===== config.mk =====
export PLATFORM = asap7
export DESIGN_NAME = alu_muldiv
export DESIGN_NICKNAME = d
export VERILOG_FILES = /design/src/rtl/alu_pkg.sv /design/src/rtl/alu_divider.sv /design/src/rtl/alu_muldiv.sv
export SDC_FILE = /design/constraint.sdc
export NUM_CORES = 2
export LEC_CHECK = 0
export BUFFER_PORTS_ARGS = -buffer_cell BUFx2_ASAP7_75t_R
export CORE_ASPECT_RATIO = 0.6
export CORE_MARGIN = 1.2
export CORE_UTILIZATION = 42
export CORNER = TC
export DETAILED_ROUTE_END_ITERATION = 6
export PLACE_DENSITY = 0.61
export REMOVE_ABC_BUFFERS = 1
export SYNTH_ARGS = -nofsm -noshare
export SYNTH_HDL_FRONTEND = slang
export SYNTH_SLANG_ARGS = --single-unit

===== constraint.sdc =====
# times in ps, capacitances in fF
create_clock -name clk -period 1590 [get_ports clk]
set_clock_uncertainty 5 [all_clocks]
set_input_delay 0 -clock clk [delete_from_list [all_inputs] [get_ports clk]]
set_output_delay 0 -clock clk [all_outputs]
set_load 5 [all_outputs]

===== src/rtl/alu_pkg.sv =====
// Shared types and helpers for the execute-stage ALU with RV32M multiply/divide.
package alu_pkg;

    localparam int unsigned ALU_XLEN = 32;

    typedef enum logic [4:0] {
        OP_ADD    = 5'b00000,
        OP_SUB    = 5'b00001,
        OP_AND    = 5'b00010,
        OP_OR     = 5'b00011,
        OP_XOR    = 5'b00100,
        OP_SLT    = 5'b00101,
        OP_SLTU   = 5'b00110,
        OP_SLL    = 5'b00111,
        OP_SRL    = 5'b01000,
        OP_SRA    = 5'b01001,
        OP_MUL    = 5'b10000,
        OP_MULH   = 5'b10001,
        OP_MULHSU = 5'b10010,
        OP_MULHU  = 5'b10011,
        OP_DIV    = 5'b10100,
        OP_DIVU   = 5'b10101,
        OP_REM    = 5'b10110,
        OP_REMU   = 5'b10111
    } alu_op_e;

    typedef enum logic [1:0] {
        ST_IDLE = 2'd0,
        ST_MUL  = 2'd1,
        ST_DIV  = 2'd2,
        ST_DONE = 2'd3
    } alu_state_e;

    function automatic logic is_mul(input logic [4:0] op);
        return op[4:2] == 3'b100;
    endfunction

    function automatic logic is_div(input logic [4:0] op);
        return op[4:2] == 3'b101;
    endfunction

endpackage


===== src/rtl/alu_divider.sv =====
// Iterative restoring divider on operand magnitudes, one quotient bit per cycle plus sign fix-up.
module alu_divider #(
    parameter int unsigned XLEN = 32
) (
    input  logic            clk,
    input  logic            reset,
    input  logic            abort_i,
    input  logic            start_i,
    input  logic            signed_i,
    input  logic [XLEN-1:0] a_i,
    input  logic [XLEN-1:0] b_i,
    output logic            done_c,
    output logic [XLEN-1:0] quot_c,
    output logic [XLEN-1:0] rem_c
);

    localparam int unsigned CW = $clog2(XLEN) + 1;

    logic            run_q, run_d, fix_q, fix_d;
    logic [CW-1:0]   cnt_q, cnt_d;
    logic [XLEN-1:0] quo_q, quo_d, rem_q, rem_d, dvs_q, dvs_d;
    logic            negq_q, negq_d, negr_q, negr_d;
    logic [XLEN:0]   shifted, diff;

    assign shifted = {rem_q, quo_q[XLEN-1]};
    assign diff    = shifted - {1'b0, dvs_q};

    always_comb begin
        run_d  = run_q;
        fix_d  = fix_q;
        cnt_d  = cnt_q;
        quo_d  = quo_q;
        rem_d  = rem_q;
        dvs_d  = dvs_q;
        negq_d = negq_q;
        negr_d = negr_q;
        if (start_i) begin
            run_d  = 1'b1;
            fix_d  = 1'b0;
            cnt_d  = CW'(XLEN);
            quo_d  = (signed_i && a_i[XLEN-1]) ? XLEN'(0) - a_i : a_i;
            dvs_d  = (signed_i && b_i[XLEN-1]) ? XLEN'(0) - b_i : b_i;
            rem_d  = '0;
            negq_d = signed_i & (a_i[XLEN-1] ^ b_i[XLEN-1]);
            negr_d = signed_i & a_i[XLEN-1];
        end else if (run_q) begin
            // Restore when the trial subtraction borrows.
            if (diff[XLEN]) begin
                rem_d = shifted[XLEN-1:0];
                quo_d = {quo_q[XLEN-2:0], 1'b0};
            end else begin
                rem_d = diff[XLEN-1:0];
                quo_d = {quo_q[XLEN-2:0], 1'b1};
            end
            cnt_d = cnt_q - CW'(1);
            if (cnt_q == CW'(1)) begin
                run_d = 1'b0;
                fix_d = 1'b1;
            end
        end else if (fix_q) begin
            fix_d = 1'b0;
        end
        if (abort_i) begin
            run_d = 1'b0;
            fix_d = 1'b0;
        end
    end

    always_ff @(posedge clk) begin
        if (reset) begin
            run_q  <= 1'b0;
            fix_q  <= 1'b0;
            cnt_q  <= '0;
            quo_q  <= '0;
            rem_q  <= '0;
            dvs_q  <= '0;
            negq_q <= 1'b0;
            negr_q <= 1'b0;
        end else begin
            run_q  <= run_d;
            fix_q  <= fix_d;
            cnt_q  <= cnt_d;
            quo_q  <= quo_d;
            rem_q  <= rem_d;
            dvs_q  <= dvs_d;
            negq_q <= negq_d;
            negr_q <= negr_d;
        end
    end

    assign done_c = fix_q;
    assign quot_c = negq_q ? XLEN'(0) - quo_q : quo_q;
    assign rem_c  = negr_q ? XLEN'(0) - rem_q : rem_q;

endmodule


===== src/rtl/alu_muldiv.sv =====
// Execute-stage ALU: single-cycle integer ops, multi-cycle multiply and iterative divide behind one handshake.
module alu_muldiv
    import alu_pkg::*;
#(
    parameter int unsigned XLEN       = ALU_XLEN,
    parameter int unsigned MUL_CYCLES = 2
) (
    input  logic            clk,
    input  logic            reset,
    input  logic            flush,
    input  logic            in_valid,
    output logic            in_ready,
    input  logic [4:0]      alucontrol,
    input  logic [XLEN-1:0] scra,
    input  logic [XLEN-1:0] scrb,
    output logic            out_valid,
    input  logic            out_ready,
    output logic [XLEN-1:0] aluresult,
    output logic            busy
);

    localparam int unsigned SHW = $clog2(XLEN);
    localparam int unsigned CW  = 2;

    alu_state_e      state_q, state_d;
    alu_op_e         op_q, op_d, op_in;
    logic [XLEN-1:0] a_q, a_d, b_q, b_d, res_q, res_d, single_res;
    logic [CW-1:0]   cnt_q, cnt_d;
    logic            out_valid_q, busy_q;
    logic            accept, div_start, div_signed, div_done;
    logic [XLEN-1:0] div_quot, div_rem;
    logic [2*XLEN-1:0] ext_a, ext_b, prod;
    logic [XLEN-1:0] mul_res;

    assign op_in      = alu_op_e'(alucontrol);
    assign in_ready   = (state_q == ST_IDLE) && !reset;
    assign accept     = in_valid && in_ready && !flush;
    assign div_signed = (op_in == OP_DIV) || (op_in == OP_REM);

    // Sign-extend latched operands so one 2*XLEN product serves all four multiply flavours.
    assign ext_a   = {{XLEN{a_q[XLEN-1] & (op_q == OP_MULH || op_q == OP_MULHSU)}}, a_q};
    assign ext_b   = {{XLEN{b_q[XLEN-1] & (op_q == OP_MULH)}}, b_q};
    assign prod    = ext_a * ext_b;
    assign mul_res = (op_q == OP_MUL) ? prod[XLEN-1:0] : prod[2*XLEN-1:XLEN];

    always_comb begin
        single_res = '0;
        case (op_in)
            OP_ADD:  single_res = scra + scrb;
            OP_SUB:  single_res = scra - scrb;
            OP_AND:  single_res = scra & scrb;
            OP_OR:   single_res = scra | scrb;
            OP_XOR:  single_res = scra ^ scrb;
            OP_SLT:  single_res = XLEN'($signed(scra) < $signed(scrb));
            OP_SLTU: single_res = XLEN'(scra < scrb);
            OP_SLL:  single_res = scra << scrb[SHW-1:0];
            OP_SRL:  single_res = scra >> scrb[SHW-1:0];
            OP_SRA:  single_res = $signed(scra) >>> scrb[SHW-1:0];
            default: single_res = '0;
        endcase
    end

    always_comb begin
        state_d   = state_q;
        op_d      = op_q;
        a_d       = a_q;
        b_d       = b_q;
        cnt_d     = cnt_q;
        res_d     = res_q;
        div_start = 1'b0;
        case (state_q)
            ST_IDLE: begin
                if (accept) begin
                    op_d = op_in;
                    a_d  = scra;
                    b_d  = scrb;
                    if (is_mul(alucontrol)) begin
                        state_d = ST_MUL;
                        cnt_d   = CW'(MUL_CYCLES - 1);
                    end else if (is_div(alucontrol)) begin
                        // Divide-by-zero and signed overflow resolve without iterating.
                        if (scrb == '0) begin
                            res_d   = alucontrol[1] ? scra : '1;
                            state_d = ST_DONE;
                        end else if (div_signed && scra == {1'b1, {(XLEN-1){1'b0}}} && &scrb) begin
                            res_d   = alucontrol[1] ? '0 : scra;
                            state_d = ST_DONE;
                        end else begin
                            div_start = 1'b1;
                            state_d   = ST_DIV;
                        end
                    end else begin
                        res_d   = single_res;
                        state_d = ST_DONE;
                    end
                end
            end
            ST_MUL: begin
                if (cnt_q == '0) begin
                    res_d   = mul_res;
                    state_d = ST_DONE;
                end else begin
                    cnt_d = cnt_q - CW'(1);
                end
            end
            ST_DIV: begin
                if (div_done) begin
                    res_d   = op_q[1] ? div_rem : div_quot;
                    state_d = ST_DONE;
                end
            end
            ST_DONE: begin
                if (out_ready) state_d = ST_IDLE;
            end
            default: state_d = ST_IDLE;
        endcase
        if (flush) state_d = ST_IDLE;
    end

    always_ff @(posedge clk) begin
        if (reset) begin
            state_q     <= ST_IDLE;
            op_q        <= OP_ADD;
            a_q         <= '0;
            b_q         <= '0;
            cnt_q       <= '0;
            res_q       <= '0;
            out_valid_q <= 1'b0;
            busy_q      <= 1'b0;
        end else begin
            state_q     <= state_d;
            op_q        <= op_d;
            a_q         <= a_d;
            b_q         <= b_d;
            cnt_q       <= cnt_d;
            res_q       <= res_d;
            out_valid_q <= (state_d == ST_DONE);
            busy_q      <= (state_d == ST_MUL) || (state_d == ST_DIV);
        end
    end

    alu_divider #(.XLEN(XLEN)) u_div (
        .clk      (clk),
        .reset    (reset),
        .abort_i  (flush),
        .start_i  (div_start),
        .signed_i (div_signed),
        .a_i      (scra),
        .b_i      (scrb),
        .done_c   (div_done),
        .quot_c   (div_quot),
        .rem_c    (div_rem)
    );

    assign out_valid = out_valid_q;
    assign aluresult = res_q;
    assign busy      = busy_q;

endmodule


=== Yosys cells after proc, flatten, opt, wreduce, memory -nomap -nowiden ===
Cells that the tools add are included.

* Mux-type cells: 46
* Eq/ne operators: 31
* Add/sub/neg operators: 9
* Shift operators: 3
* Magnitude comparators: 2
* Reduce and logical (&&, ||, !) cells: 26
* Multipliers: 1
* Bitwise operators: 9

{| class="wikitable"
|+ Operators by type and width
! cell !! number
|-
| 32-bit 2-to-1 mux || 18
|-
| 32-bit one-hot mux with 10 select lines || 1
|-
| 1-bit by 32-bit subtractor with 32-bit output (first input constant) || 4
|-
| 32-bit one-hot mux with 3 select lines || 1
|-
| 32-bit < comparator || 2
|-
| 33-bit by 33-bit multiplier with 64-bit output || 1
|-
| 33-bit by 32-bit subtractor with 33-bit output || 1
|-
| 32-bit adder || 1
|-
| 32-bit bitwise AND || 1
|-
| 32-bit equality test (second input constant) || 1
|-
| 32-bit logical NOT || 1
|-
| 32-bit bitwise OR || 1
|-
| 32-bit AND reduction || 1
|-
| 32-bit by 5-bit << shifter with 32-bit output || 1
|-
| 32-bit by 5-bit right shift with 32-bit output || 1
|-
| 32-bit by 5-bit >>> shifter with 32-bit output || 1
|-
| 32-bit subtractor || 1
|-
| 32-bit XOR || 1
|-
| 5-bit equality test (second input constant) || 5
|-
| 5-bit by 3-bit equality test with 1-bit output (second input constant) || 4
|-
| 2-bit 2-to-1 mux || 10
|-
| 1-bit 2-to-1 mux || 12
|-
| 6-bit 2-to-1 mux || 2
|-
| 5-bit by 2-bit equality test with 1-bit output (second input constant) || 2
|-
| other kinds (28) || 53
|}

* Bits in registers: 213
* Bits of input ports: 74
* Logic and storage cells: 144
* Output and inout port bits: 35

=== Depth between registers and ports, before layout ===
* Depth after elaboration: 13
* Mapped depth: 38

=== Modules after synthesis ===
From an unflattened synthesis, not the netlist that was laid out.

* Cells, all modules: 8,759
* Area, all modules: 918.467 um^2

{| class="wikitable"
|+ By module, submodules not included
! module !! cells each !! times used !! area each (um^2)
|-
| alu_muldiv || 7,487 || 1 || 765.450
|-
| alu_divider || 1,272 || 1 || 153.017
|}

=== Least setup slack after synthesis ===
OpenSTA, ideal clock, no wires.

* Path kind: reg2reg
* From: register op_q[0]
* To: register res_q[31] (netlist: aluresult[31])
* Path slack: 236.9 ps
* Period minus slack after synthesis: 1,353.1 ps
* Setup time: 6.8 ps
* Arrival: 1,341.3 ps
* Buffers on the path: 2
* Cell stages (with the launch flop): 30
* Required time: 1,578.2 ps
* Path through: DFFHQNx1 > XNOR2x2 > OR4x1 > BUFx2 > BUFx2 > OR2x2 > FAx1 > AND3x1 > NOR2x1 > XNOR2x2 > INVx1 > FAx1 > INVx1 > FAx1 > INVx1 > FAx1 > INVx1 > FAx1 > XOR2x2 > NAND2x1 > OR2x2 > OR3x1 > OR3x1 > OA211x2 > OR4x1 > AND3x1 > OA211x2 > OR4x1 > AO221x1 > OA211x2

* Cells in the longest elaborated chain, start to end: 7

{| class="wikitable"
|+ RTL lines
! what !! line !! text
|-
| start: declaration || alu_muldiv.sv:26 || <nowiki>alu_op_e op_q, op_d, op_in;</nowiki>
|-
| start signal: assignment || alu_muldiv.sv:132 || <nowiki>op_q <= op_d;</nowiki>
|-
| 5-bit equality test (on tied branches) || alu_muldiv.sv:41, alu_muldiv.sv:42 ||
|-
| 1-bit logical OR || alu_muldiv.sv:41 || <nowiki>assign ext_a = {{XLEN{a_q[XLEN-1] & (op_q == OP_MULH || op_q == OP_MULHSU)}}, a_q};</nowiki>
|-
| 1-bit bitwise AND || alu_muldiv.sv:41 ||
|-
| 33-bit by 33-bit multiplier with 64-bit output || alu_muldiv.sv:43 || <nowiki>assign prod = ext_a * ext_b;</nowiki>
|-
| 32-bit 2-to-1 mux (*) || alu_muldiv.sv:44 || <nowiki>assign mul_res = (op_q == OP_MUL) ? prod[XLEN-1:0] : prod[2*XLEN-1:XLEN];</nowiki>
|-
| 32-bit 2-to-1 mux (*) || alu_muldiv.sv:99 || <nowiki>if (cnt_q == '0) begin</nowiki>
|-
| 32-bit one-hot mux with 3 select lines (*) || alu_muldiv.sv:71 || <nowiki>case (state_q)</nowiki>
|-
| end signal: assignment || alu_muldiv.sv:136 || <nowiki>res_q <= res_d;</nowiki>
|-
| end: declaration || alu_muldiv.sv:27 || <nowiki>logic [XLEN-1:0] a_q, a_d, b_q, b_d, res_q, res_d, single_res;</nowiki>
|}

Every way passes the cells marked *; elsewhere a longest branch is shown, timed or not. The select of a mux whose other input is x is not followed.
A chain may end at the register's enable or synchronous reset.

=== Worst setup path after layout ===
* From: register op_q[1]
* To: register res_q[31] (netlist: aluresult[31])

* Cells in the longest elaborated chain, start to end: 7

{| class="wikitable"
|+ RTL lines
! what !! line
|-
| 5-bit equality test (on tied branches) || alu_muldiv.sv:41, alu_muldiv.sv:42
|-
| 1-bit logical OR || alu_muldiv.sv:41
|-
| 1-bit bitwise AND || alu_muldiv.sv:41
|-
| 33-bit by 33-bit multiplier with 64-bit output || alu_muldiv.sv:43
|-
| 32-bit 2-to-1 mux || alu_muldiv.sv:44
|-
| 32-bit 2-to-1 mux || alu_muldiv.sv:99
|-
| 32-bit one-hot mux with 3 select lines (*) || alu_muldiv.sv:71
|}

Marks and branches as above.

==> run_results.csv <==
group,metric,value,unit
yosys,async_reset_ff_share,0,%
drt,viasPerCell,8.49,
cells_and_area,final_nets,9366,
cts,clkTransAtPathRegs,17,ps
status,status,"finished with violations",
global_routing,grt_util_m2,38.3,%
setup_path,cpPeakStageDelay,126,ps
cts,numCtsBuffers,15,
setup_path,reg2regPathDepth,30,
global_routing,grt_max_degree,97,
setup_path,cp.required,1659,ps
yosys,netlist_area,896,um2
die,fp.coreArea,0.00211,mm2
setup_path,cp_slowest_cell,"AND5x1",
drt,drc,0,
setup_path,crit_top_cell,"FAx1",
yosys,syn_avg_cell_area,0.105,um2
setup_path,rrSetupSlack,192,ps
die,chipWidth,62.0,um
setup_path,startpoint_type,"flop",
drt,dr.pass1.iters,6,
global_routing,grt_use_m3,24.4,%
yosys,synthFlopType,"DFFHQNx1",
cts,clkLatencyLatePin,86,ps
placed_design,port_buffers,108,
timing,final_max_slew_viol_count,49,
cts,postCtsResizedCells,0,
drt,routedWlPerCell,3.54,um
placed_design,place.gp.congestion,0.685,
cells_and_area,seq_area,63.1,um2
placed_design,dp_hpwl,24.7,mm
yosys,yosysSeqAreaShare,6.93,%
setup_path,criticalPathCategory,"flop to flop",
cells_and_area,multi_input_area,702,um2
timing,worstMarginPinSlew,337,ps
hold_path,hold_depth,3,
cts,cts_tree,"built",
die,rows,131,
global_routing,grtUsageTotal,15.2,%
setup_path,r2r-start,"op_q[1]",
setup_path,crit_path_max_fanout,86,
cts,htree_levels,1,
hold_path,hp-class,"primary input to flop",
hold_path,min-delay-start,"scra[6]",
die,die_h,38.2,um
timing,whs,8.48,ps
yosys,yosysUniqueCellTypes,42,
power,peakVddDrop,0.790,mV
timing,setup_viol,0,
timing,timing_hold_violations_final,0,
setup_path,worstSetupEndpointType,"flop",
global_routing,grt_pass1_vias,63400,
status,violations,"slew limit",
setup_path,crit_arrival,1467,ps
yosys,yosys_warnings,1,
cells_and_area,area_growth,0.446,%
drt,vias,73600,
timing,rsz0062_at_grt,"false",
cts,cts.sinks,213,
hold_path,hold_end,"a_q[6]",
timing,finalCritPeriodShare,87.9,%
cts,cts_buffer_depth,3,
die,initial_core_util,42.5,%
setup_path,r2r_end,"aluresult[31]",
cells_and_area,layout-drive-gt1-share,27.8,%
global_routing,grtUsagem4,11.8,%
drt,wl,30.7,mm
cells_and_area,final_core_util,42.7,%
drt,drtAntennaViolNets,0,
yosys,syn_inst,8528,
timing,relSlewSlack,-5.43,%
cells_and_area,fill_cells,11000,
cts,root_buffer,"BUFx16f",
global_routing,grt_overflow,0,
power,leakage,885,nW
global_routing,grt_pass1_wl,42.8,mm
yosys,synth_seq_cells,213,
die,fp.dieArea,0.00237,mm2
power,power_density,905,mW/mm2
drt,drtIter0Drc,2176,
timing,fin_crit,1398,ps
global_routing,gr-max-usage-layer,"M2",
timing,tns,0,ps
job,max_cap_violations,0,
timing,fmax,715,MHz
cells_and_area,n_antenna_cell,0,
die,ios,109,
timing repair:
| item | 4_1_cts | 5_1_grt |
|---|---|---|
| hold endpoints to repair | 61 | 0 |
| hold buffers | 92 | 0 |
| setup buffers | 0 | 0 |
state kept, by name (all words and copies together), names as in the netlist:
name          count
op_q              5
cnt_q             2
u_div.negr_q      1
out_valid         1
u_div.rem_q      32
a_q              32
state_q           2
u_div.run_q       1
b_q              32
u_div.dvs_q      32
u_div.cnt_q       6
u_div.quo_q      32
aluresult        32
u_div.negq_q      1
u_div.done_c      1
busy              1
through the flow:
| stage | cell area, um2 | worst slack (ps) | power [W] | instances |
|---|---|---|---|---|
| floorplan | 852 | 63.2 | 0.000529 | 7928 |
| global placement | 885 | 225 | 0.000630 | 8555 |
| detailed placement | 885 | 211 | 0.000632 | 8555 |
| CTS | 900 | 207 | 0.000803 | 8673 |
| global route | 900 | 141 | 0.000829 | 8673 |
| finish | 900 | 192 | 0.000815 | 8673 |
cell usage after synthesis, types with 2 or more instances:
library cell	number	area [um2]
OR2x2	244	21.3
OA21x2	270	27.6
OA31x2	5	1.09
XOR2x2	202	32.4
OAI22x1	8	1.17
AND3x1	161	14.1
AO221x1	74	10.8
AO22x1	21	2.76
AO32x1	41	4.78
OR4x1	39	3.98
OAI21x1	66	7.70
OA22x2	31	4.52
AOI21x1	53	6.18
NAND2x1	280	24.5
XNOR2x2	429	68.8
FAx1	1023	209
NAND3x1	2	0.321
AO21x1	548	47.9
AOI22x1	2	0.292
AOI221x1	5	1.02
BUFx2	599	43.7
AND2x2	275	24.1
AND4x1	52	5.31
OA222x2	9	1.57
OR5x1	8	0.933
NOR2x1	1206	106
AO31x2	3	0.700
DFFHQNx1	213	62.1
AO222x2	2	0.350
OA211x2	246	28.7
AND5x1	10	1.17
NOR3x1	5	0.802
INVx1	2009	87.9
OR3x1	194	17.0
AOI211x1	22	3.85
MAJx2	165	21.7
per-layer routing:
| metal | share of wire, % | vias up | routed length, um |
|---|---|---|---|
| M3 | 39 | 8000 | 11900 |
| M6 | 0.46 | 2 | 142 |
| M7 | 0 | - | 0 |
| M4 | 24 | 569 | 7450 |
| M2 | 35 | 41700 | 10800 |
| M1 | - | 23200 | - |
| M5 | 1.4 | 74 | 415 |
where the power goes:
part           switching [W]  internal [W]  leakage (nW)  total, W
clock network      0.0000764     0.0000969          11.9  0.000173
registers          0.0000212      0.000168          50.5  0.000189
logic               0.000272      0.000180           823  0.000452
total               0.000369      0.000445           885  0.000815
cells by family (layout without fill, tap and decap cells):
| family | after synthesis | count (layout) | share of synthesized area (%) |
|---|---|---|---|
| AND/OR/NAND/NOR | 2477 | 2477 | 24.5 |
| AO/OA/AOI/OAI | 1410 | 1410 | 16.9 |
| buffers and inverters | 2609 | 2359 | 14.7 |
| flip-flops | 213 | 213 | 6.93 |
| adder cells (fa/ha/maj) | 1188 | 1188 | 25.7 |
| XOR/XNOR | 631 | 631 | 11.3 |
worst max-delay path, delay by kind of cell (launching register included):
| family | cells | cell delay (ps) |
|---|---|---|
| AOI/OAI and AO/OA | 5 | 156 |
| adders and majority gates | 7 | 386 |
| and+or+nand+nor | 8 | 351 |
| xor gates and xnor gates | 2 | 92 |
| DFF | 1 | 57 |
| buffers and inverters | 8 | 258 |
area by class of cell:
type,instances,area share (%)
Clock buffer,18,0.734
Inverter,2009,9.77
Multi-Input combinational cell,5706,78.0
Clock inverter,8,0.190
Sequential cell,213,7.01
Timing Repair Buffer,324,2.99
Tap cell,395,1.28
placed cells by master (no fill, tap or decap), drive strengths merged, types with 5 or more instances in the layout:
cell type,netlist,layout
NOR3,5,5
AND4,52,52
AND2,275,275
NOR2,1206,1206
AO21,548,548
OA31,5,5
NAND2,281,281
OA211,246,246
AND5,10,10
AOI21,53,53
AO221,74,74
XOR2,202,202
AO22,21,21
AND3,161,161
OA22,31,31
MAJ,165,165
XNOR2,429,429
OR2,244,244
OAI21,66,66
OAI22,8,8
OA222,9,9
AOI221,5,5
BUF,600,342
OR4,39,39
AO32,42,42
AOI211,22,22
DFFHQN,213,213
OR3,194,194
OA21,270,270
INV,2009,2013
OR5,8,8
FA,1023,1023
worst max path at each step:
stage,startpoint,endpoint,slack [ps],cells past startpoint
floorplan,b_q[31],aluresult[20],63,32
detailed placement,op_q[0],aluresult[31],211,29
global placement,op_q[0],aluresult[31],225,29
finish,op_q[1],aluresult[31],192,30
global route,op_q[0],aluresult[31],141,29
CTS,op_q[0],aluresult[31],207,29
Power figures use the tool's default switching activity.
